$ cat src/rtl/ppi_pkg.sv
// Shared types for the 8255 PPI host-side bus sequencer: register
// addresses, FSM states and the buffered request format.
package ppi_pkg;

  localparam logic [1:0] ADDR_A    = 2'b00;
  localparam logic [1:0] ADDR_B    = 2'b01;
  localparam logic [1:0] ADDR_C    = 2'b10;
  localparam logic [1:0] ADDR_CTRL = 2'b11;

  typedef enum logic [2:0] {INIT, IDLE, SETUP, STROBE, HOLD, RECOVER} state_t;

  typedef struct packed {
    logic       wr;
    logic [1:0] addr;
    logic [7:0] wdata;
  } ppi_req_t;

  // The control word register is write-only on the 8255.
  function automatic logic is_illegal(ppi_req_t r);
    return !r.wr && (r.addr == ADDR_CTRL);
  endfunction

endpackage

$ cat src/rtl/ppi_bus_sequencer_if.sv
// Host request/response stream plus the split PPI bus, seen from the
// host (master) and the sequencer (slave).
interface ppi_bus_sequencer_if;
  logic       req_valid;
  logic       req_ready;
  logic       req_wr;
  logic [1:0] req_addr;
  logic [7:0] req_wdata;
  logic       rsp_valid;
  logic [7:0] rsp_rdata;
  logic       rsp_err;
  logic       busy;
  logic       ppi_reset;
  logic       ppi_cs_n;
  logic       ppi_rd_n;
  logic       ppi_wr_n;
  logic [1:0] ppi_addr;
  logic [7:0] ppi_d_out;
  logic       ppi_d_oe;
  logic [7:0] ppi_d_in;

  modport master (
    output req_valid, req_wr, req_addr, req_wdata, ppi_d_in,
    input  req_ready, rsp_valid, rsp_rdata, rsp_err, busy,
           ppi_reset, ppi_cs_n, ppi_rd_n, ppi_wr_n, ppi_addr, ppi_d_out, ppi_d_oe
  );

  modport slave (
    input  req_valid, req_wr, req_addr, req_wdata, ppi_d_in,
    output req_ready, rsp_valid, rsp_rdata, rsp_err, busy,
           ppi_reset, ppi_cs_n, ppi_rd_n, ppi_wr_n, ppi_addr, ppi_d_out, ppi_d_oe
  );
endinterface

$ cat src/rtl/ppi_req_fifo.sv
// Small synchronous request FIFO. Exposes next-cycle full/empty so the
// sequencer can keep req_ready and busy registered.
module ppi_req_fifo
  import ppi_pkg::*;
#(
  parameter int FIFO_DEPTH = 2
) (
  input  logic     CLK,
  input  logic     RESET,
  input  logic     push,
  input  logic     pop,
  input  ppi_req_t din,
  output ppi_req_t dout,
  output logic     full,
  output logic     empty,
  output logic     full_next,
  output logic     empty_next
);
  localparam int AW = (FIFO_DEPTH > 1) ? $clog2(FIFO_DEPTH) : 1;
  typedef logic [AW:0] lvl_t;

  ppi_req_t      mem [FIFO_DEPTH];
  logic [AW-1:0] wptr, rptr;
  lvl_t          level, level_d;

  always_comb begin
    level_d = level + lvl_t'(push) - lvl_t'(pop);
  end

  assign full       = (level == lvl_t'(FIFO_DEPTH));
  assign empty      = (level == '0);
  assign full_next  = (level_d == lvl_t'(FIFO_DEPTH));
  assign empty_next = (level_d == '0);
  assign dout       = mem[rptr];

  always_ff @(posedge CLK) begin
    if (!RESET) begin
      wptr  <= '0;
      rptr  <= '0;
      level <= '0;
    end else begin
      if (push) wptr <= wptr + 1'b1;
      if (pop)  rptr <= rptr + 1'b1;
      level <= level_d;
    end
  end

  always_ff @(posedge CLK) begin
    if (push) mem[wptr] <= din;
  end

endmodule

$ cat src/rtl/ppi_bus_sequencer.sv
// Host-side 8255 PPI controller: buffers read/write requests and plays
// them out as timed CS/RD/WR bus cycles, with a PPI reset pulse at start.
module ppi_bus_sequencer
  import ppi_pkg::*;
#(
  parameter int FIFO_DEPTH  = 2,
  parameter int INIT_CYC    = 4,
  parameter int SETUP_CYC   = 1,
  parameter int STROBE_CYC  = 2,
  parameter int HOLD_CYC    = 1,
  parameter int RECOVER_CYC = 1
) (
  input logic               CLK,
  input logic               RESET,
  ppi_bus_sequencer_if.slave bus
);
  state_t     state, state_d;
  logic [3:0] cnt, cnt_d;
  ppi_req_t   cur, cur_d, req_in, dout;
  logic       push, pop, full, empty, full_next, empty_next;

  logic       in_bus, bus_end, ill;
  logic       cs_n_d, rd_n_d, wr_n_d, d_oe_d, ppi_reset_d;
  logic       req_ready_d, busy_d, rsp_valid_d, rsp_err_d;
  logic [1:0] addr_d;
  logic [7:0] d_out_d, rsp_rdata_d;

  assign req_in = {bus.req_wr, bus.req_addr, bus.req_wdata};
  assign push   = bus.req_valid && bus.req_ready && !full;
  assign pop    = (state == IDLE) && !empty;

  ppi_req_fifo #(.FIFO_DEPTH(FIFO_DEPTH)) u_fifo (
    .CLK        (CLK),
    .RESET      (RESET),
    .push       (push),
    .pop        (pop),
    .din        (req_in),
    .dout       (dout),
    .full       (full),
    .empty      (empty),
    .full_next  (full_next),
    .empty_next (empty_next)
  );

  always_ff @(posedge CLK) begin
    if (!RESET) begin
      state <= INIT;
      cnt   <= 4'(INIT_CYC);
      cur   <= '0;
    end else begin
      state <= state_d;
      cnt   <= cnt_d;
      cur   <= cur_d;
    end
  end

  // Timed states load PARAM-1 on entry and leave when the count hits 0.
  always_comb begin
    state_d = state;
    cnt_d   = cnt - 4'd1;
    cur_d   = cur;
    case (state)
      INIT: if (cnt == 4'd0) state_d = IDLE;
      IDLE: begin
        cnt_d = cnt;
        if (pop) begin
          cur_d = dout;
          if (!is_illegal(dout)) begin
            state_d = SETUP;
            cnt_d   = 4'(SETUP_CYC - 1);
          end
        end
      end
      SETUP:   if (cnt == 4'd0) begin state_d = STROBE;  cnt_d = 4'(STROBE_CYC - 1);  end
      STROBE:  if (cnt == 4'd0) begin state_d = HOLD;    cnt_d = 4'(HOLD_CYC - 1);    end
      HOLD:    if (cnt == 4'd0) begin state_d = RECOVER; cnt_d = 4'(RECOVER_CYC - 1); end
      RECOVER: if (cnt == 4'd0) state_d = IDLE;
      default: state_d = INIT;
    endcase
  end

  // Outputs are decoded from the next state so the registered pins line
  // up with the state they belong to.
  always_comb begin
    in_bus      = state_d inside {SETUP, STROBE, HOLD};
    bus_end     = (state == STROBE) && (cnt == 4'd0);
    ill         = pop && is_illegal(dout);
    ppi_reset_d = (state_d == INIT);
    cs_n_d      = !in_bus;
    rd_n_d      = !((state_d == STROBE) && !cur_d.wr);
    wr_n_d      = !((state_d == STROBE) && cur_d.wr);
    addr_d      = in_bus ? cur_d.addr : bus.ppi_addr;
    d_oe_d      = in_bus && cur_d.wr;
    d_out_d     = (in_bus && cur_d.wr) ? cur_d.wdata : bus.ppi_d_out;
    req_ready_d = !full_next && (state_d != INIT);
    busy_d      = !empty_next || (state_d != IDLE);
    rsp_valid_d = bus_end || ill;
    rsp_err_d   = ill;
    rsp_rdata_d = (bus_end && !cur.wr) ? bus.ppi_d_in : 8'h00;
  end

  always_ff @(posedge CLK) begin
    if (!RESET) begin
      bus.req_ready <= 1'b0;
      bus.rsp_valid <= 1'b0;
      bus.rsp_rdata <= 8'h00;
      bus.rsp_err   <= 1'b0;
      bus.busy      <= 1'b1;
      bus.ppi_reset <= 1'b1;
      bus.ppi_cs_n  <= 1'b1;
      bus.ppi_rd_n  <= 1'b1;
      bus.ppi_wr_n  <= 1'b1;
      bus.ppi_addr  <= 2'b00;
      bus.ppi_d_out <= 8'h00;
      bus.ppi_d_oe  <= 1'b0;
    end else begin
      bus.req_ready <= req_ready_d;
      bus.rsp_valid <= rsp_valid_d;
      bus.rsp_rdata <= rsp_rdata_d;
      bus.rsp_err   <= rsp_err_d;
      bus.busy      <= busy_d;
      bus.ppi_reset <= ppi_reset_d;
      bus.ppi_cs_n  <= cs_n_d;
      bus.ppi_rd_n  <= rd_n_d;
      bus.ppi_wr_n  <= wr_n_d;
      bus.ppi_addr  <= addr_d;
      bus.ppi_d_out <= d_out_d;
      bus.ppi_d_oe  <= d_oe_d;
    end
  end

endmodule

$ cat src/flat_wrapper.sv
// flat-port wrapper written by rule: the top's interface ports become plain ports
module ppi_bus_sequencer_flat import ppi_pkg::*;
#(
  parameter int FIFO_DEPTH  = 2,
  parameter int INIT_CYC    = 4,
  parameter int SETUP_CYC   = 1,
  parameter int STROBE_CYC  = 2,
  parameter int HOLD_CYC    = 1,
  parameter int RECOVER_CYC = 1
)
  (CLK, RESET, bus_req_valid, bus_req_wr, bus_req_addr, bus_req_wdata, bus_ppi_d_in, bus_req_ready, bus_rsp_valid, bus_rsp_rdata, bus_rsp_err, bus_busy, bus_ppi_reset, bus_ppi_cs_n, bus_ppi_rd_n, bus_ppi_wr_n, bus_ppi_addr, bus_ppi_d_out, bus_ppi_d_oe);
  ppi_bus_sequencer_if bus_i ();
  input logic CLK;
  input logic RESET;
  input wire logic [$bits(bus_i.req_valid)-1:0] bus_req_valid;
  input wire logic [$bits(bus_i.req_wr)-1:0] bus_req_wr;
  input wire logic [$bits(bus_i.req_addr)-1:0] bus_req_addr;
  input wire logic [$bits(bus_i.req_wdata)-1:0] bus_req_wdata;
  input wire logic [$bits(bus_i.ppi_d_in)-1:0] bus_ppi_d_in;
  output wire logic [$bits(bus_i.req_ready)-1:0] bus_req_ready;
  output wire logic [$bits(bus_i.rsp_valid)-1:0] bus_rsp_valid;
  output wire logic [$bits(bus_i.rsp_rdata)-1:0] bus_rsp_rdata;
  output wire logic [$bits(bus_i.rsp_err)-1:0] bus_rsp_err;
  output wire logic [$bits(bus_i.busy)-1:0] bus_busy;
  output wire logic [$bits(bus_i.ppi_reset)-1:0] bus_ppi_reset;
  output wire logic [$bits(bus_i.ppi_cs_n)-1:0] bus_ppi_cs_n;
  output wire logic [$bits(bus_i.ppi_rd_n)-1:0] bus_ppi_rd_n;
  output wire logic [$bits(bus_i.ppi_wr_n)-1:0] bus_ppi_wr_n;
  output wire logic [$bits(bus_i.ppi_addr)-1:0] bus_ppi_addr;
  output wire logic [$bits(bus_i.ppi_d_out)-1:0] bus_ppi_d_out;
  output wire logic [$bits(bus_i.ppi_d_oe)-1:0] bus_ppi_d_oe;
  assign bus_i.req_valid = bus_req_valid;
  assign bus_i.req_wr = bus_req_wr;
  assign bus_i.req_addr = bus_req_addr;
  assign bus_i.req_wdata = bus_req_wdata;
  assign bus_i.ppi_d_in = bus_ppi_d_in;
  assign bus_req_ready = bus_i.req_ready;
  assign bus_rsp_valid = bus_i.rsp_valid;
  assign bus_rsp_rdata = bus_i.rsp_rdata;
  assign bus_rsp_err = bus_i.rsp_err;
  assign bus_busy = bus_i.busy;
  assign bus_ppi_reset = bus_i.ppi_reset;
  assign bus_ppi_cs_n = bus_i.ppi_cs_n;
  assign bus_ppi_rd_n = bus_i.ppi_rd_n;
  assign bus_ppi_wr_n = bus_i.ppi_wr_n;
  assign bus_ppi_addr = bus_i.ppi_addr;
  assign bus_ppi_d_out = bus_i.ppi_d_out;
  assign bus_ppi_d_oe = bus_i.ppi_d_oe;
  ppi_bus_sequencer #(.FIFO_DEPTH(FIFO_DEPTH), .INIT_CYC(INIT_CYC), .SETUP_CYC(SETUP_CYC), .STROBE_CYC(STROBE_CYC), .HOLD_CYC(HOLD_CYC), .RECOVER_CYC(RECOVER_CYC)) u_core (.CLK(CLK), .RESET(RESET), .bus(bus_i));
endmodule
$ cat config.mk
export PLATFORM = ihp-sg13g2
export DESIGN_NAME = ppi_bus_sequencer_flat
export DESIGN_NICKNAME = d
export VERILOG_FILES = /design/src/rtl/ppi_pkg.sv /design/src/rtl/ppi_bus_sequencer_if.sv /design/src/rtl/ppi_req_fifo.sv /design/src/rtl/ppi_bus_sequencer.sv /design/src/flat_wrapper.sv
export SDC_FILE = /design/constraint.sdc
export NUM_CORES = 1
export LEC_CHECK = 0
export BUFFER_PORTS_ARGS = -buffer_cell sg13g2_buf_2
export CORE_UTILIZATION = 30
export CTS_CLUSTER_SIZE = 7
export DETAILED_ROUTE_END_ITERATION = 8
export PLACE_DENSITY = 0.45
export SLEW_MARGIN = 20
export SYNTH_ARGS = -nofsm -noshare
export SYNTH_HDL_FRONTEND = slang
export SYNTH_SLANG_ARGS = --single-unit
$ cat constraint.sdc
create_clock -name CLK -period 1.73 [get_ports CLK]
set_clock_uncertainty 0.05 [all_clocks]
set_input_delay 0.2595 -clock CLK [delete_from_list [all_inputs] [get_ports CLK]]
set_output_delay 0.2595 -clock CLK [all_outputs]
set_load 0.01 [all_outputs]
$ cat ihp-sg13g2_excerpts/config.mk
# Some lines of ihp-sg13g2/config.mk
# A value set with ?= is a default, which the design's own settings replace.
export DONT_USE_CELLS += \
sg13g2_lgcp_1 \
sg13g2_sighold \
sg13g2_slgcp_1 \
sg13g2_dfrbp_2
export IO_PLACER_V ?= Metal2
export IO_PLACER_H ?= Metal3
export MIN_ROUTING_LAYER    ?= Metal2
export MAX_ROUTING_LAYER    ?= Metal5
$ cat ihp-sg13g2_excerpts/tech.lef
# Some lines of ihp-sg13g2/lef/sg13g2_tech.lef
LAYER Metal2
  TYPE ROUTING ;
  DIRECTION VERTICAL ;
  PITCH 0.48 ;
  WIDTH 0.20 ;
END Metal2
LAYER Metal3
  TYPE ROUTING ;
  DIRECTION HORIZONTAL ;
  PITCH 0.42 ;
  WIDTH 0.20 ;
END Metal3
LAYER Metal4
  TYPE ROUTING ;
  DIRECTION VERTICAL ;
  PITCH 0.48 ;
  WIDTH 0.20 ;
END Metal4
LAYER Metal5
  TYPE ROUTING ;
  DIRECTION HORIZONTAL ;
  PITCH 0.42 ;
  WIDTH 0.20 ;
END Metal5
# Some lines of ihp-sg13g2/lef/sg13g2_stdcell.lef
SITE CoreSite
  CLASS CORE ;
  SIZE 0.48 BY 3.78 ;
END CoreSite
$ cat ihp-sg13g2_excerpts/setRC.tcl
# Some lines of ihp-sg13g2/setRC.tcl
# kohm/um and pF/um, for estimates until the routed wires are extracted.
set_layer_rc -layer Metal2 -resistance 2.53519E-03 -capacitance 1.69121E-04
set_layer_rc -layer Metal3 -resistance 1.54329E-03 -capacitance 1.82832E-04
set_layer_rc -layer Metal4 -resistance 6.31424E-04 -capacitance 1.66454E-04
set_layer_rc -layer Metal5 -resistance 6.84051E-04 -capacitance 8.57431E-05
set_wire_rc -signal -resistance 2.07259E-03 -capacitance 1.73072E-04
set_wire_rc -clock -resistance 2.48603E-03 -capacitance 1.44812E-04
$ cat ihp-sg13g2_excerpts/cells.lib
/* An excerpt, not the whole library; the values are those that the flow read. It holds, for a
   selection of cell families, the type with the most instances after synthesis of run 1. Some cells
   of the worst setup path after synthesis of run 1 are included. Some of that path's arcs have
   their delay table, with only the index points near the path's slews and loads. Of an arc's
   conditions, only those that set its delay on the path are kept. Everything else is left out. */
/* ihp-sg13g2/lib/sg13g2_stdcell_typ_1p20V_25C.lib */
library (sg13g2_stdcell_typ_1p20V_25C) {
  delay_model : table_lookup;
  capacitive_load_unit (1,pf);
  leakage_power_unit : "1pW";
  time_unit : "1ns";
  voltage_unit : "1V";
  input_threshold_pct_fall : 50;
  input_threshold_pct_rise : 50;
  nom_temperature : 25;
  nom_voltage : 1.2;
  output_threshold_pct_fall : 50;
  output_threshold_pct_rise : 50;
  slew_lower_threshold_pct_fall : 20;
  slew_lower_threshold_pct_rise : 20;
  slew_upper_threshold_pct_fall : 80;
  slew_upper_threshold_pct_rise : 80;
  operating_conditions (sg13g2_stdcell_typ_1p20V_25C) {
    process : 1;
    temperature : 25;
    voltage : 1.2;
  }
  lu_table_template (TIMING_DELAY_7x7ds1) {
    variable_1 : input_net_transition;
    variable_2 : total_output_net_capacitance;
  }
  cell (sg13g2_a21oi_1) {
    area : 9.072;
    cell_leakage_power : 114.477;
    pin (Y) {
      direction : "output";
      function : "!((A1*A2)+B1)";
    }
    pin (A1) {
      direction : "input";
      capacitance : 0.00301392;
      rise_capacitance : 0.00298592;
      fall_capacitance : 0.00304192;
    }
    pin (A2) {
      direction : "input";
      capacitance : 0.00304949;
      rise_capacitance : 0.00309582;
      fall_capacitance : 0.00300316;
    }
    pin (B1) {
      direction : "input";
      capacitance : 0.00287829;
      rise_capacitance : 0.0029488;
      fall_capacitance : 0.00280779;
    }
  }
  cell (sg13g2_a221oi_1) {
    area : 14.5152;
    pin (Y) {
      direction : "output";
      function : "!((A1*A2)+(B1*B2)+C1)";
      timing () {
        related_pin : "A1";
        timing_sense : negative_unate;
        timing_type : combinational;
        when : "(A2 * !B1 * !B2 * !C1)";
        cell_fall (TIMING_DELAY_7x7ds1) {
          index_1 ("0.174, 0.3294, 0.6408");
          index_2 ("0.001, 0.0234, 0.039");
          values ( \
            "0.111719, 0.232021, 0.300224", \
            "0.147314, 0.294523, 0.372509", \
            "0.197578, 0.389442, 0.485829" \
          );
        }
      }
    }
    pin (A1) {
      direction : "input";
      capacitance : 0.00296655;
      rise_capacitance : 0.00294125;
      fall_capacitance : 0.00299185;
    }
    pin (A2) {
      direction : "input";
      capacitance : 0.00300247;
      rise_capacitance : 0.00305076;
      fall_capacitance : 0.00295419;
    }
    pin (B1) {
      direction : "input";
      capacitance : 0.00292453;
      rise_capacitance : 0.00291621;
      fall_capacitance : 0.00293285;
    }
    pin (B2) {
      direction : "input";
      capacitance : 0.00302059;
      rise_capacitance : 0.00308525;
      fall_capacitance : 0.00295594;
    }
    pin (C1) {
      direction : "input";
      capacitance : 0.0028559;
      rise_capacitance : 0.00293337;
      fall_capacitance : 0.00277843;
    }
  }
  cell (sg13g2_and2_1) {
    area : 9.072;
    cell_leakage_power : 137.61;
    pin (X) {
      direction : "output";
      function : "(A*B)";
    }
    pin (A) {
      direction : "input";
      capacitance : 0.00254256;
      rise_capacitance : 0.00254437;
      fall_capacitance : 0.00254074;
    }
    pin (B) {
      direction : "input";
      capacitance : 0.00253612;
      rise_capacitance : 0.0025895;
      fall_capacitance : 0.00248274;
    }
  }
  cell (sg13g2_dfrbpq_1) {
    area : 48.9888;
    cell_leakage_power : 510.516;
    pin (Q) {
      direction : "output";
      function : "IQ";
      timing () {
        related_pin : "CLK";
        timing_sense : non_unate;
        timing_type : rising_edge;
        cell_rise (TIMING_DELAY_7x7ds1) {
          index_1 ("0.0186, 0.0966");
          index_2 ("0.001, 0.0234");
          values ( \
            "0.156312, 0.221556", \
            "0.193883, 0.259702" \
          );
        }
      }
    }
    pin (CLK) {
      direction : "input";
      capacitance : 0.00276968;
      rise_capacitance : 0.00296935;
      fall_capacitance : 0.00253673;
    }
    pin (D) {
      direction : "input";
      capacitance : 0.00141962;
      rise_capacitance : 0.00140953;
      fall_capacitance : 0.00142972;
    }
    pin (RESET_B) {
      direction : "input";
      capacitance : 0.00508666;
      rise_capacitance : 0.00509659;
      fall_capacitance : 0.00507838;
    }
    ff (IQ,IQN) {
      clear : "RESET_B'";
      clocked_on : "CLK";
      next_state : "D";
    }
  }
  cell (sg13g2_mux2_1) {
    area : 18.144;
    cell_leakage_power : 246.339;
    pin (X) {
      direction : "output";
      function : "(!S*A0)+(S*A1)";
      timing () {
        related_pin : "S";
        timing_sense : negative_unate;
        timing_type : combinational;
        when : "(A0 * !A1)";
        cell_fall (TIMING_DELAY_7x7ds1) {
          index_1 ("0.174, 0.3294, 0.6408");
          index_2 ("0.001, 0.0234");
          values ( \
            "0.193266, 0.259153", \
            "0.223782, 0.289763", \
            "0.268417, 0.334422" \
          );
        }
      }
    }
    pin (A0) {
      direction : "input";
      capacitance : 0.00278055;
      rise_capacitance : 0.00282301;
      fall_capacitance : 0.00273808;
    }
    pin (A1) {
      direction : "input";
      capacitance : 0.00288461;
      rise_capacitance : 0.0029269;
      fall_capacitance : 0.00284232;
    }
    pin (S) {
      direction : "input";
      capacitance : 0.00505031;
      rise_capacitance : 0.00509659;
      fall_capacitance : 0.00500403;
    }
  }
  cell (sg13g2_nand2b_1) {
    area : 9.072;
    pin (Y) {
      direction : "output";
      function : "!(!A_N*B)";
      timing () {
        related_pin : "B";
        timing_sense : negative_unate;
        timing_type : combinational;
        cell_fall (TIMING_DELAY_7x7ds1) {
          index_1 ("0.0186, 0.0966");
          index_2 ("0.001, 0.0234");
          values ( \
            "0.0378554, 0.132506", \
            "0.0611691, 0.167966" \
          );
        }
      }
    }
    pin (A_N) {
      direction : "input";
      capacitance : 0.00224218;
      rise_capacitance : 0.0022721;
      fall_capacitance : 0.00221226;
    }
    pin (B) {
      direction : "input";
      capacitance : 0.00302537;
      rise_capacitance : 0.00314371;
      fall_capacitance : 0.00290704;
    }
  }
  cell (sg13g2_nor2_1) {
    area : 7.2576;
    cell_leakage_power : 82.9235;
    pin (Y) {
      direction : "output";
      function : "!(A+B)";
    }
    pin (A) {
      direction : "input";
      capacitance : 0.00304068;
      rise_capacitance : 0.00301218;
      fall_capacitance : 0.00306918;
    }
    pin (B) {
      direction : "input";
      capacitance : 0.00291906;
      rise_capacitance : 0.00299277;
      fall_capacitance : 0.00284534;
    }
  }
  cell (sg13g2_nor2_2) {
    area : 10.8864;
    pin (Y) {
      direction : "output";
      function : "!(A+B)";
      timing () {
        related_pin : "B";
        timing_sense : negative_unate;
        timing_type : combinational;
        cell_rise (TIMING_DELAY_7x7ds1) {
          index_1 ("0.0966, 0.174");
          index_2 ("0.039, 0.0648, 0.108");
          values ( \
            "0.179925, 0.255235, 0.380412", \
            "0.212425, 0.289809, 0.415365" \
          );
        }
      }
    }
    pin (A) {
      direction : "input";
      capacitance : 0.00580332;
      rise_capacitance : 0.0057576;
      fall_capacitance : 0.00584904;
    }
    pin (B) {
      direction : "input";
      capacitance : 0.00560432;
      rise_capacitance : 0.00575112;
      fall_capacitance : 0.00545751;
    }
  }
  cell (sg13g2_nor3_2) {
    area : 16.3296;
    pin (Y) {
      direction : "output";
      function : "!(A+B+C)";
      timing () {
        related_pin : "B";
        timing_sense : negative_unate;
        timing_type : combinational;
        cell_rise (TIMING_DELAY_7x7ds1) {
          index_1 ("0.0186, 0.0966");
          index_2 ("0.001, 0.0468");
          values ( \
            "0.0646975, 0.269395", \
            "0.0892436, 0.298488" \
          );
        }
      }
    }
    pin (A) {
      direction : "input";
      capacitance : 0.00575969;
      rise_capacitance : 0.00569391;
      fall_capacitance : 0.00582547;
    }
    pin (B) {
      direction : "input";
      capacitance : 0.0057518;
      rise_capacitance : 0.00575015;
      fall_capacitance : 0.00575344;
    }
    pin (C) {
      direction : "input";
      capacitance : 0.00557185;
      rise_capacitance : 0.00574315;
      fall_capacitance : 0.00540054;
    }
  }
}
======== Yosys cells after proc, flatten, opt, wreduce, memory -nomap -nowiden ========
Memories as Yosys holds them, arrays and structs flattened. A register that Yosys moved wholly into a read port is not among the register bits.
Cells that the tools add are included.
cells by class
  equal/unequal tests ..................... 14
  shift-type cells ........................ 0
  div/mod/pow operators ................... 0
  multiplexer cells ....................... 18
  add/subtract/negate cells ............... 5
  magnitude comparators ................... 0
  reductions and logical operators ........ 34
  bitwise operators ....................... 0
  $mul .................................... 0
operator list
  kind                                                   count
  2-to-1 mux 11 bit                                      2
  2-to-1 mux 3 bit                                       6
  2-to-1 mux 4 bit                                       4
  case mux 3 bit (5 select lines)                        1
  == test 3 x 2 -> 1 bit, second input constant          4
  case mux 4 bit (3 select lines)                        1
  logical AND 1 bit                                      11
  logical NOT 1 bit                                      10
  == test 3 bit, second input constant                   3
  == test 2 bit, second input constant                   3
  logical NOT 3 bit                                      2
  nonzero test 3 bit                                     2
  logical NOT 2 bit                                      2
  logical NOT 4 bit                                      1
  2-to-1 mux 1 bit                                       4
  AND reduction 2 bit                                    2
  OR reduction 2 bit                                     2
  subtractor 4 x 1 -> 4 bit, second input constant       1
  == test 3 x 1 -> 1 bit, second input constant          1
  inequality test 3 x 1 -> 1 bit, second input constant  1
  adder 1 bit, second input constant                     2
  adder 2 x 1 -> 2 bit                                   1
  logical OR 1 bit                                       2
  inequality test 2 x 1 -> 1 bit, second input constant  1
  2 further kinds                                        2
storage, ports and cells
  input bits .............................. 22
  register bits after elaboration ......... 49
  memories ................................ 1
  output and inout bits ................... 27
  memory bits (writable) .................. 22
  bits in latches ......................... 0
  logic and storage cells ................. 92
  ROM bits ................................ 0
memories
  name               depth  width  read ports  clocked after memory_dff  write ports  RTL line            source
  u_core.u_fifo.mem  2      11     1           1                         1            ppi_req_fifo.sv:22  ppi_req_t mem [FIFO_DEPTH];

======== Longest topological paths before layout ========
Gate-level depths: netlist of run 1.
  word-level depth ........................ 8
  mapped depth ............................ 7

======== By module ========
From an unflattened synthesis of run 1, not the netlist that was laid out.
second synthesis, totals
  cell total of the unflattened synthesis .. 275
  area total of the unflattened synthesis .. 5,923.9 sq um
by module, submodules not included
  module             sequential area each (sq um)  cells each  instances  area each (sq um)
  ppi_bus_sequencer  2,204.5                       185         1          3,685.0
  ppi_req_fifo       1,322.7                       90          1          2,238.9

======== Least setup slack after synthesis of run 1 ========
OpenSTA, ideal clock, no wires.
  path kind ............................... register to register
  from .................................... register u_core.state[0]
  to ...................................... register u_core.bus.ppi_d_out[1] (netlist name)
  arrival ................................. 1.135 ns
  period minus slack after synthesis ...... 1.307 ns
  library setup time ...................... 0.122 ns
  stages on the path, launching flop included .. 6
  path buffers ............................ 0
  setup slack ............................. 0.423 ns
  required time ........................... 1.558 ns
  cells stage by stage .................... dfrbpq_1 -> nand2b_1 -> nor3_2 -> a221oi_1 -> nor2_2 -> mux2_1
on the way
  longest elaborated chain between the ends .. 7
  elaborated cells on any way between the ends .. 22
  those cells by class .................... eq/ne: 8; mux: 9; reduce/logical: 5
RTL lines
  what                                                     RTL line                                          source
  start: declaration                                       ppi_bus_sequencer.sv:17                           state_t state, state_d;
  start signal: assignment                                 ppi_bus_sequencer.sv:51                           state <= state_d;
  == test 3 x 1 -> 1 bit                                   ppi_bus_sequencer.sv:30, ppi_bus_sequencer.sv:62
  logical AND 1 bit                                        ppi_bus_sequencer.sv:30                           assign pop = (state == IDLE) && !empty;
  2-to-1 mux 3 bit                                         ppi_bus_sequencer.sv:66                           if (pop) begin
  case mux 3 bit (5 select lines)                          ppi_bus_sequencer.sv:62                           case (state)
  == test 3 x 2 -> 1 bit or == test 3 bit (tied branches)  ppi_bus_sequencer.sv:85                           in_bus = state_d inside {SETUP, STROBE, HOLD};
  nonzero test 3 bit                                       ppi_bus_sequencer.sv:85
  logical AND 1 bit                                        ppi_bus_sequencer.sv:94                           d_out_d = (in_bus && cur_d.wr) ? cur_d.wdata : bus.ppi_d_out;
Several ways; a longest one is shown, not always the timed one.
A chain may end at the register's enable or synchronous reset.

======== Worst setup path in the final report of run 1 ========
  from .................................... register u_core.state[0]
  to ...................................... register u_core.bus.ppi_d_out[7] (netlist name)
on the way
  longest elaborated chain between the ends .. 7
  elaborated cells on any way between the ends .. 22
  those cells by class .................... eq/ne: 8; mux: 9; reduce/logical: 5
RTL lines
  what                                                     RTL line
  == test 3 x 1 -> 1 bit                                   ppi_bus_sequencer.sv:30, ppi_bus_sequencer.sv:62
  logical AND 1 bit                                        ppi_bus_sequencer.sv:30
  2-to-1 mux 3 bit                                         ppi_bus_sequencer.sv:66
  case mux 3 bit (5 select lines)                          ppi_bus_sequencer.sv:62
  == test 3 x 2 -> 1 bit or == test 3 bit (tied branches)  ppi_bus_sequencer.sv:85
  nonzero test 3 bit                                       ppi_bus_sequencer.sv:85
  logical AND 1 bit                                        ppi_bus_sequencer.sv:94
Several ways; a longest one is shown, not always the timed one.

======== Cells and area after synthesis of run 1, for the excerpt's cell types ========
cells by type
  cell                           count  area (sq um)
  dfrbpq_1                       72     3,527.2
  mux2_1                         38     689.5
  and2_1                         32     290.3
  a21oi_1                        20     181.4
  nor2_1                         20     145.2
  nand2b_1                       7      63.5
  a221oi_1                       6      87.1
  nor3_2                         1      16.3
  nor2_2                         1      10.9
  types not in the excerpt (18)  85     767.4
  all cells                      282    5,778.8

======== Worst setup path after synthesis of run 1, arc by arc ========
OpenSTA, ideal clock, no wires.
launch
  path kind ............................... register to register
  launch clock arrival .................... 0.0000 ns
arcs
  cell      timing arc  edge in and out  slew at the input (ns)  load (pF)  arc delay (ns)  output arrival (ns)
  dfrbpq_1  CLK->Q      rise->rise       0.0000                  0.0212     0.2062          0.2062
  nand2b_1  B->Y        rise->fall       0.0949                  0.0108     0.1073          0.3135
  nor3_2    B->Y        fall->rise       0.0812                  0.0255     0.1959          0.5094
  a221oi_1  A1->Y       rise->fall       0.1954                  0.0178     0.2094          0.7188
  nor2_2    B->Y        fall->rise       0.1712                  0.0408     0.2166          0.9354
  mux2_1    S->X        rise->fall       0.1986                  0.0014     0.1994          1.1347
at the end point
  arrival ................................. 1.1347 ns
  required time ........................... 1.5581 ns
  setup slack ............................. 0.4234 ns

==> results by group, run 1 <==
Run status
  • Status: finished, violations left
  • Violated checks: fanout limit

Timing
  • Slew HR: 86.9%
  • RSZ-0062 raised after global routing: false
  • Worst-margin pin slew: 0.328 ns
  • Fin crit share: 85.5%
  • Min Hold Slack: 0.0270 ns
  • Final Max Slew Viols: 0
  • Maximum clock frequency: 676 MHz
  • Max-fanout violation count: 1
  • Setup TNS: 0 ns
  • Final Critical Period: 1.48 ns
  • Final hold violations: 0
  • Endpoints failing setup: 0

Worst setup path
  • Worst setup path start: u_core.state[0]
  • R2r endpoint: u_core.bus.ppi_d_out[7]
  • Critical Path End: u_core.bus.ppi_d_out[7]
  • Setup crit end kind: flip-flop
  • Worst reg2reg path depth: 7
  • Worst Path Arrival: 1.64 ns
  • CP max FO: 8
  • Startpoint Class: flip-flop
  • Required @ worst endpoint: 1.89 ns
  • FF-to-FF setup slack: 0.25 ns
  • Crit Path Category: reg -> reg
  • Reg2Reg Launch Point: u_core.state[0]

Global routing
  • First-pass GRT wire length: 16000 µm
  • Largest net degree at the start of global routing: 17
  • Initial antenna violation count: 0
  • Vias in the first global route: 2504
  • GRT overflow: 0
  • GRT Resource Usage Total: 4.71%

Drt
  • WL/cell: 22.6 µm
  • WL final: 9810 µm
  • Vias: 2239
  • Number of routed nets with antenna violations: 0
  • First-pass DRT Iterations: 4
  • Vias per cell: 5.15
  • DRC Markers: 0
  • Iter 0 DRT Violations: 39

Layout
  • Share of layout cells above drive strength 1: 16.1%
  • Ant diodes: 0
  • Final Util: 38.6%
  • Finished Layout Cells: 435
  • Area grow syn2layout: 25.6%
  • Layout Nets: 451

Clock network
  • TritonCTS clock tree: done
  • Num CTS Buffers: 17
  • Clock transition at the registers of the reported paths: 0.03 ns
  • Clock buffer depth: 2
  • Clock Tree Root: buf_4
  • Cts repair resizes: 0
  • CTS H-tree depth: 4
  • Clk sinks: 72
  • Clock Latency Late Sink: 0.33 ns

Synthesis
  • Synth Instances: 282
  • Syn_area_per_cell: 20.5 µm²
  • Most frequent cell after synthesis: dfrbpq_1
  • Synth top area cells: dfrbpq_1 61%, mux2_1 12%, and2_1 5.0%, a21oi_1 3.1%, nor2b_1 2.8%
  • Top cell type by total area after synthesis: dfrbpq_1
  • Yosys reg bits: 72
  • Synth unique cells: 27
  • Synth top area share: 61.0%
  • Primary FF master, synth: dfrbpq_1
  • Register area share after synthesis: 61.0%
  • Cell Area, Synth: 5780 µm²
  • Total number of yosys warnings: 1
  • Top cells by count, synth: 72 x dfrbpq_1, 38 x mux2_1, 32 x and2_1

Placed design
  • RD Place Congestion: 0.503
  • Post-Place Cells: 408
  • Dpl hpwl: 7430 µm
  • # port buffers: 48

Power and ir drop
  • Reg power frac: 60.0%
  • Total power: 0.00478 W
  • Leakage: 755 nW
  • P_int: 0.00384 W
  • Net Switching: 0.000944 W
  • Maximum vdd drop: 5.41 mV
  • Combinational Power Share: 15.6%
  • Clock share of power: 24.4%
  • Pwr dens: 659 nW/µm²
  • Sw frac: 19.7%

Die
  • I/O pins: 49
  • Tapcells: 0
  • Core area: 18800 µm²
  • Die X: 174 µm
  • Initial Util: 30.7%
  • Row cnt: 36
  • Chip height: 174 µm
  • Die ar.: 30200 µm²

Worst hold path
  • Worst min path class: in -> reg

Run
  • Max Cap Viol: 0
[kinds of logic after synthesis]
kind of cell	count (synthesis)	synth area share, %
AOI/OAI and AO/OA	36	6.40
xor gates and xnor gates	5	1.26
buffers and inverters	17	2.07
DFF	72	61.0
muxes	38	11.9
other	1	0.126
and+or+nand+nor	113	17.2
[power groups by stage]
stage          clock [W]  combinational (W)  sequential [W]
6_report         0.00117           0.000747         0.00287
2_1_floorplan          0           0.000577         0.00285
4_1_cts          0.00121           0.000753         0.00288
3_5_place_dp           0           0.000746         0.00290
5_1_grt          0.00128           0.000847         0.00291
3_3_place_gp           0           0.000741         0.00290
[sequential cells by signal (all words and copies together), names as in the netlist, 2 cells and up, named ones only]
| name | flops |
|---|---|
| u_core.bus.ppi_addr | 2 |
| u_core.bus.ppi_d_out | 8 |
| u_core.bus.rsp_rdata | 8 |
| u_core.cnt | 4 |
| u_core.cur | 11 |
| u_core.state | 3 |
| u_core.u_fifo.level | 2 |
| u_core.u_fifo.mem | 22 |
[final cells by class]
type,count,area (µm²)
Fill cell,1181,11600
Tie cell,72,523
Inverter,4,21.8
Sequential cell,72,3530
Multi-Input combinational cell,192,2120
Clock buffer,17,392
Timing Repair Buffer,70,624
Clock inverter,8,43.5
[per-layer routing]
layer | wire, µm | part of all wire (%) | vias up | track usage, %
Metal5 | 0 | 0 | - | 0
Metal3 | 4750 | 48 | 4 | 8.25
Metal4 | 28 | 0.29 | 0 | 0
Metal1 | - | - | 1250 | -
Metal2 | 5040 | 51 | 985 | 10.9
[worst min path at each step]
| stage | from | end | slack, ns | cells past startpoint |
|---|---|---|---|---|
| detailed placement | u_core.bus.ppi_addr[1] | u_core.bus.ppi_addr[1] | 0.25 | 2 |
| finish | bus_ppi_d_in[0] | u_core.bus.rsp_rdata[0] | 0.03 | 2 |
| floorplan | u_core.cur[0] | u_core.cur[0] | 0.24 | 2 |
| CTS | bus_ppi_d_in[4] | u_core.bus.rsp_rdata[4] | 0.005 | 2 |
| global route | bus_ppi_d_in[0] | u_core.bus.rsp_rdata[0] | 0.0009 | 2 |
| global placement | u_core.bus.ppi_addr[1] | u_core.bus.ppi_addr[1] | 0.25 | 2 |
[worst max-delay path, cell delays in order (launching register included)]
cell and delay [ns]:
dfrbpq_1 0.24, nand2b_1 0.13, nor3_2 0.22, buf_2 0.20
buf_1 0.19, nor2_1 0.06, nor3_1 0.14, mux2_1 0.13
[placed cells by master, fill, tap and decap left out, types with 2 or more instances in the layout]
master	synthesis	routed
a21o_1	2	2
inv_1	4	12
nor2b_1	18	18
dlygate4sd3_1	0	2
and2_1	32	32
o21ai_1	6	6
buf_4	0	2
nand3_1	2	2
buf_2	2	50
nor4_1	2	2
xnor2_1	4	4
nand2_1	12	12
nand2b_1	7	7
nor2_1	20	20
mux2_1	38	38
a22oi_1	2	2
nor3_1	10	10
or2_1	5	5
buf_8	0	16
a21oi_1	20	20
a221oi_1	6	6
tiehi	1	72
buf_1	11	17
dfrbpq_1	72	72
[stage by stage]
stage / instance area, µm² / setup WS [ns]
2_1_floorplan: 6290 / 0.423
3_3_place_gp: 6790 / 0.254
3_5_place_dp: 6790 / 0.226
4_1_cts: 7220 / 0.203
5_1_grt: 7260 / 0.0570
6_report: 7260 / 0.252
[what timing repair did]
action,CTS,global route
setup buffers,0,0
hold endpoints to repair,0,2
hold buffers,0,2
Note: power is estimated with default switching activity, not from simulation.
==> run 2, diff against run 1 <==
Clock period 1.73 ns to 1.4 ns, I/O delays scaled along.
==> run 2 against run 1 <==
Compared with the run above:
- the run still ends with fanout limit unresolved
- maximum frequency increased by 15%
- first-iteration DRC count up 82%
- register-to-register slack worse by 0.14 ns
- wire length increased by 3.6%
- utilization grew 1.6 points
- clock power is 25% higher
- critical path depth up 1
- critical endpoint is now u_core.bus.ppi_d_out[4]
- largest cell class unchanged
- highest routed layer unchanged
==> results by group, run 2 (synthesized netlist as in run 1, its figures left out) <==
Worst setup path
  • Family with the most delay on the worst path: simple AND/OR/NAND/NOR gates
  • Setup crit end kind: flip-flop
  • Required @ worst endpoint: 1.56 ns (-0.33 ns)
  • Worst Path Buf+Inv: 3 (+1)
  • Worst Path Arrival: 1.45 ns (-0.19 ns)
  • Crit Path Category: reg -> reg
  • Crit-path slowest cell: dfrbpq_1
  • CP max FO: 8 (unchanged)
  • Peak per-stage delay on the critical path: 0.23 ns (about the same)
  • Startpoint Class: flip-flop
  • Crit path cell chain: nor2_1, nor3_2, buf_2, buf_8, buf_2, nor2_1, nor3_1, mux2_1

Layout
  • Layout Nets: 470 (+4.2%)
  • Area grow syn2layout: 30.8%
  • Final Util: 40.2% (+1.6 points)
  • Number of flip-flops in the largest register: 22 (unchanged)
  • Commonest cells after routing, fill and taps aside: 72 x dfrbpq_1, 72 x tiehi, 56 x buf_2
  • Fin area: 7560 µm² (+4.2%)
  • Layout fillers: 1188 (+0.59%)
  • Largest regs: u_core.u_fifo.mem: 22 flops, u_core.cur: 11 flops
  • Share of layout cells above drive strength 1: 18.1% (+2.0 points)
  • Reg with most FFs: u_core.u_fifo.mem
  • Ant diodes: 0 (unchanged)

Power and ir drop
  • Maximum vdd drop: 6.45 mV (+19%)
  • Total power: 0.00598 W (+25%)
  • Pwr dens: 791 nW/µm² (+20%)
  • Leakage: 737 nW (-2.4%)

Drt
  • Vias per cell: 5.08 (-1.4%)
  • Number of routed nets with antenna violations: 0 (unchanged)
  • WL final: 10200 µm (+3.6%)
  • Vias: 2305 (+2.9%)
  • First-pass DRT Iterations: 4 (unchanged)
  • Iter 0 DRT Violations: 71 (+82%)
  • Metal4 wire length: 109 µm (+290%)
  • WL/cell: 22.4 µm (-0.77%)
  • Wl on Metal2: 5260 µm (+4.3%)
  • Metal3 wire len: 4800 µm (+1.1%)
  • DRC Markers: 0 (unchanged)

Die
  • Die X: 174 µm (unchanged)
  • I/O pins: 49 (unchanged)
  • Die ar.: 30200 µm² (unchanged)
  • Tapcells: 0 (unchanged)
  • Core area: 18800 µm² (unchanged)
  • Initial Util: 30.7% (unchanged)
  • Chip height: 174 µm (unchanged)
  • Row cnt: 36 (unchanged)

Global routing
  • Vias in the first global route: 2498 (-0.24%)
  • GRT Resource Usage Total: 4.77% (+0.058 points)
  • Largest net degree at the start of global routing: 17 (unchanged)
  • Initial antenna violation count: 0 (unchanged)
  • GRT overflow: 0 (unchanged)
  • First-pass GRT wire length: 15900 µm (-0.36%)

Timing
  • Fin crit share: 92.2% (+6.8 points)
  • Maximum clock frequency: 774 MHz (+15%)
  • Setup TNS: 0 ns (unchanged)
  • Final Critical Period: 1.29 ns (-0.187 ns)
  • Worst-margin pin slew: 0.256 ns (-0.0720 ns)
  • RSZ-0062 raised after global routing: false
  • Slew HR: 89.8% (+2.9 points)
  • Final hold violations: 0 (unchanged)
  • Final Max Slew Viols: 0 (unchanged)
  • Max-fanout violation count: 1 (unchanged)
  • Endpoints failing setup: 0 (unchanged)

Clock network
  • CTS H-tree depth: 4 (unchanged)
  • Num CTS Buffers: 17 (unchanged)
  • Clk sinks: 72 (unchanged)
  • Clock buffer depth: 2 (unchanged)
  • Clock Tree Root: buf_4
  • Clock transition at the registers of the reported paths: 0.03 ns (about the same)
  • TritonCTS clock tree: done
  • Clock Latency Late Sink: 0.33 ns (about the same)

Placed design
  • Post-DP Area: 6880 µm² (+1.4%)
  • Dpl hpwl: 7720 µm (+4.0%)
  • # port buffers: 48 (unchanged)
  • RD Place Congestion: 0.503 (about the same)

Run
  • Max Cap Viol: 0 (unchanged)

Worst hold path
  • Worst min path class: in -> reg

Run status
  • Violated checks: fanout limit
  • Status: finished, violations left
[run 2: report_power, final]
group / switching (W) / internal, W / total [W]
logic: 0.000462 / 0.000531 / 0.000993
registers: 0.000160 / 0.00337 / 0.00353
clock network: 0.000578 / 0.000877 / 0.00146
total: 0.00120 / 0.00478 / 0.00598
[run 2: layout make-up]
type / instances / area (µm²) / area share (%)
multi-input combinational: 192 / 2150 / 28.5
inverter: 4 / 21.8 / 0.288
clock buffer: 17 / 392 / 5.19
timing repair buffer: 89 / 896 / 11.9
sequential: 72 / 3530 / 46.7
tie: 72 / 523 / 6.91
clock inverter: 8 / 43.5 / 0.576
[run 2: path summary, 6_finish.rpt]
path,from,to,slack [ns],depth (start not counted)
worst min-delay path,bus_req_wdata[3],u_core.u_fifo.mem[1][3],0.03,2
worst max register to register,u_core.u_fifo.level[0],u_core.bus.ppi_d_out[4],0.11,8
worst max-delay path,u_core.u_fifo.level[0],u_core.bus.ppi_d_out[4],0.11,8
worst min register to register,u_core.bus.ppi_addr[1],u_core.bus.ppi_addr[1],0.26,2
[run 2: worst register-to-register path, stage by stage (launching register included)]
cell	delay, ns
dfrbpq_1	0.23
nor2_1	0.11
nor3_2	0.14
buf_2	0.13
buf_8	0.09
buf_2	0.11
nor2_1	0.05
nor3_1	0.15
mux2_1	0.13
[run 2: what timing repair did]
action                     CTS  global route
resized for setup            0             6
setup endpoints to repair    0            10
hold endpoints to repair     8             5
hold buffers                 8             4
setup buffers                0             1
[run 2: metrics by stage]
step / instances / hold slack, ns / setup WS, ns
finish: 454 / 0.0275 / 0.109
global route: 454 / 0.000222 / 0.00536
CTS: 449 / 0.00421 / 0.0314
detailed placement: 416 / 0.255 / 0.0662
global placement: 416 / 0.255 / 0.0657
floorplan: 353 / 0.239 / 0.0934
[run 2: routing by layer]
metal / global-route usage [%] / vias up / part of all wire (%)
Metal2: 11.3 / 1002 / 52
Metal4: 0 / 0 / 1.1
Metal1: - / 1286 / -
Metal5: 0 / - / 0
Metal3: 8.11 / 17 / 47
==> run 3, diff against run 2 <==
Settings changed: CTS_BUF_LIST from default to sg13g2_buf_8, PLACE_DENSITY 0.45 to default, PLACE_DENSITY_LB_ADDON from default to 0.12.
==> run 3 against run 2 <==
Compared with the run above:
- the flow still finishes with violations (fanout limit)
- worst setup slack gained 0.0071 ns
- via count fell by 4.0%
- hold slack better by 0.055 ns
- critical path depth stayed put
- cell count shrank 2.4%
- global-route usage is 0.091 points lower
- die area unchanged
- total power fell by 0.32%
- critical path type unchanged
- critical endpoint is now u_core.bus.ppi_d_out[2]
- highest routed layer unchanged
==> results by group, run 3 (synthesized netlist as in run 1, its figures left out) <==
Run status
  • Status: finished, violations left
  • Violated checks: fanout limit

Worst setup path
  • Worst reg2reg path depth: 8 (unchanged)
  • Worst Path Arrival: 1.34 ns (-0.11 ns)
  • CP max FO: 8 (unchanged)
  • Crit path cell chain: nand2b_1, nor3_2, buf_2, buf_8, buf_2, nor2_1, nor3_1, mux2_1
  • Startpoint Class: flip-flop
  • R2r endpoint: u_core.bus.ppi_d_out[2]
  • FF-to-FF setup slack: 0.12 ns (about the same)
  • Required @ worst endpoint: 1.46 ns (-0.10 ns)
  • Crit Path Category: reg -> reg
  • Reg2Reg Launch Point: u_core.state[2]
  • Crit-path slowest cell: dfrbpq_1
  • Setup crit end kind: flip-flop
  • Peak per-stage delay on the critical path: 0.18 ns (-0.05 ns)
  • Crit-path most repeated cell: buf_2

Timing
  • Maximum clock frequency: 779 MHz (+0.55%)
  • Fin crit share: 91.7% (-0.51 points)
  • Slew HR: 88.2% (-1.6 points)
  • Max-fanout violation count: 1 (unchanged)
  • Endpoints failing setup: 0 (unchanged)
  • Final Critical Period: 1.28 ns (-0.00708 ns)
  • Worst-margin pin slew: 0.296 ns (+0.0400 ns)
  • Final hold violations: 0 (unchanged)
  • Min Hold Slack: 0.0824 ns (+0.0549 ns)
  • RSZ-0062 raised after global routing: true
  • Final Max Slew Viols: 0 (unchanged)

Worst hold path
  • Worst hold stages: 2 (unchanged)
  • Hold Crit Start: bus_ppi_d_in[5]
  • Worst min path class: in -> reg
  • Hold endpoint: u_core.bus.rsp_rdata[5]

Global routing
  • Initial antenna violation count: 0 (unchanged)
  • First-pass GRT wire length: 15700 µm (-1.8%)
  • GRT Resource Usage Total: 4.68% (-0.091 points)
  • Vias in the first global route: 2424 (-3.0%)
  • Largest net degree at the start of global routing: 17 (unchanged)
  • GRT overflow: 0 (unchanged)

Die
  • Tapcells: 0 (unchanged)
  • Die ar.: 30200 µm² (unchanged)
  • Row cnt: 36 (unchanged)
  • I/O pins: 49 (unchanged)
  • Initial Util: 30.7% (unchanged)
  • Core area: 18800 µm² (unchanged)
  • Chip height: 174 µm (unchanged)
  • Die X: 174 µm (unchanged)

Clock network
  • Clk sinks: 72 (unchanged)
  • TritonCTS clock tree: done
  • CTS H-tree depth: 4 (unchanged)
  • Clock transition at the registers of the reported paths: 0.03 ns (about the same)
  • Clock buffer depth: 2 (unchanged)
  • Clock Tree Root: buf_8
  • Num CTS Buffers: 17 (unchanged)
  • Clock Latency Late Sink: 0.23 ns (-0.10 ns)

Power and ir drop
  • P_int: 0.00478 W (about the same)
  • Sw frac: 19.7% (-0.32 points)
  • Reg power frac: 59.3% (+0.3 points)
  • Net Switching: 0.00118 W (-1.9%)
  • Leakage: 749 nW (+1.6%)
  • Combinational Power Share: 16.0% (-0.6 points)
  • Pwr dens: 811 nW/µm² (+2.5%)
  • Clock share of power: 24.6% (+0.3 points)
  • Maximum vdd drop: 4.96 mV (-23%)

Layout
  • Number of flip-flops in the largest register: 22 (unchanged)
  • Layout Nets: 459 (-2.3%)
  • Area grow syn2layout: 27.1%
  • Ant diodes: 0 (unchanged)
  • Commonest cells after routing, fill and taps aside: 72 x dfrbpq_1, 72 x tiehi, 55 x buf_2
  • Share of layout cells above drive strength 1: 17.4% (-0.68 points)
  • Layout fillers: 1202 (+1.2%)
  • Final Util: 39.1% (-1.1 points)
  • Reg with most FFs: u_core.u_fifo.mem
  • Largest regs: u_core.u_fifo.mem: 22 flops, u_core.cur: 11 flops

Run
  • Max Cap Viol: 0 (unchanged)

Drt
  • First-pass DRT Iterations: 4 (unchanged)
  • Vias per cell: 5.00 (-1.6%)
  • WL final: 9820 µm (-3.4%)
  • DRC Markers: 0 (unchanged)
  • Vias: 2213 (-4.0%)
  • WL/cell: 22.2 µm (-1.0%)
  • Number of routed nets with antenna violations: 0 (unchanged)
  • Iter 0 DRT Violations: 54 (-24%)

Placed design
  • RD Place Congestion: 0.499 (-0.72%)
  • # port buffers: 48 (unchanged)
  • Dpl hpwl: 7480 µm (-3.1%)
## run 3: timing repair
| action | 4_1_cts | 5_1_grt |
|---|---|---|
| setup buffers | 0 | 1 |
| gates resized for setup | 0 | 2 |
| hold buffers | 0 | 0 |
| endpoints found under the setup margin | 0 | 10 |
## run 3: per-layer routing
metal / up-vias / part of all wire (%) / GRT usage (%) / wire, µm
Metal3: 11 / 49 / 8.50 / 4790
Metal5: - / 0 / 0 / 0
Metal2: 943 / 50 / 10.4 / 4900
Metal1: 1259 / - / - / -
Metal4: 0 / 1.2 / 0 / 117
## run 3: power by group through the flow
| stage | clock [W] | combinational [W] | sequential [W] |
|---|---|---|---|
| after global routing | 0.00161 | 0.00107 | 0.00358 |
| after CTS | 0.00152 | 0.000968 | 0.00354 |
| after detailed placement | 0 | 0.000961 | 0.00357 |
| after floorplan | 0 | 0.000714 | 0.00352 |
| final | 0.00147 | 0.000956 | 0.00354 |
| after global placement | 0 | 0.000968 | 0.00356 |
## run 3: through the flow
stage | instance area (µm²) | total power [W] | TNS [ns] | std cells | worst slack, ns
floorplan | 6290 | 0.00423 | 0 | 353 | 0.0934
global placement | 6880 | 0.00453 | 0 | 417 | 0.0549
detailed placement | 6880 | 0.00453 | 0 | 417 | 0.0710
CTS | 7330 | 0.00603 | 0 | 442 | 0.0512
global route | 7350 | 0.00626 | -0.00539 | 443 | -0.00539
finish | 7350 | 0.00596 | 0 | 443 | 0.116
## run 3: worst max path at each step
stage | cells after the start | slack, ns | start | to
final | 8 | 0.12 | u_core.state[2] | u_core.bus.ppi_d_out[2]
after global routing | 8 | -0.005 | u_core.state[2] | u_core.bus.ppi_d_out[1]
after CTS | 8 | 0.05 | u_core.state[2] | u_core.bus.ppi_d_out[4]
after detailed placement | 8 | 0.07 | u_core.state[2] | u_core.bus.ppi_d_out[4]
after global placement | 8 | 0.05 | u_core.state[2] | u_core.bus.ppi_d_out[4]
after floorplan | 5 | 0.09 | u_core.state[0] | u_core.bus.ppi_d_out[1]
## run 3: layout make-up
cell class / count / area [µm²] / share of cell area, %
tie cells: 72 / 523 / 7.11
flip-flops and latches: 72 / 3530 / 48.0
multi-input cells: 192 / 2130 / 29.0
inverters: 4 / 21.8 / 0.296
repair buffers: 78 / 699 / 9.51
clock inverters: 8 / 43.5 / 0.593
clock buffers: 17 / 401 / 5.46
## run 3: worst max-delay path, delay by kind of cell, from the launching register on
family	cells	cell delay, ns
buffers and inverters	3	0.35
and+or+nand+nor	4	0.47
muxes	1	0.12
DFF	1	0.18
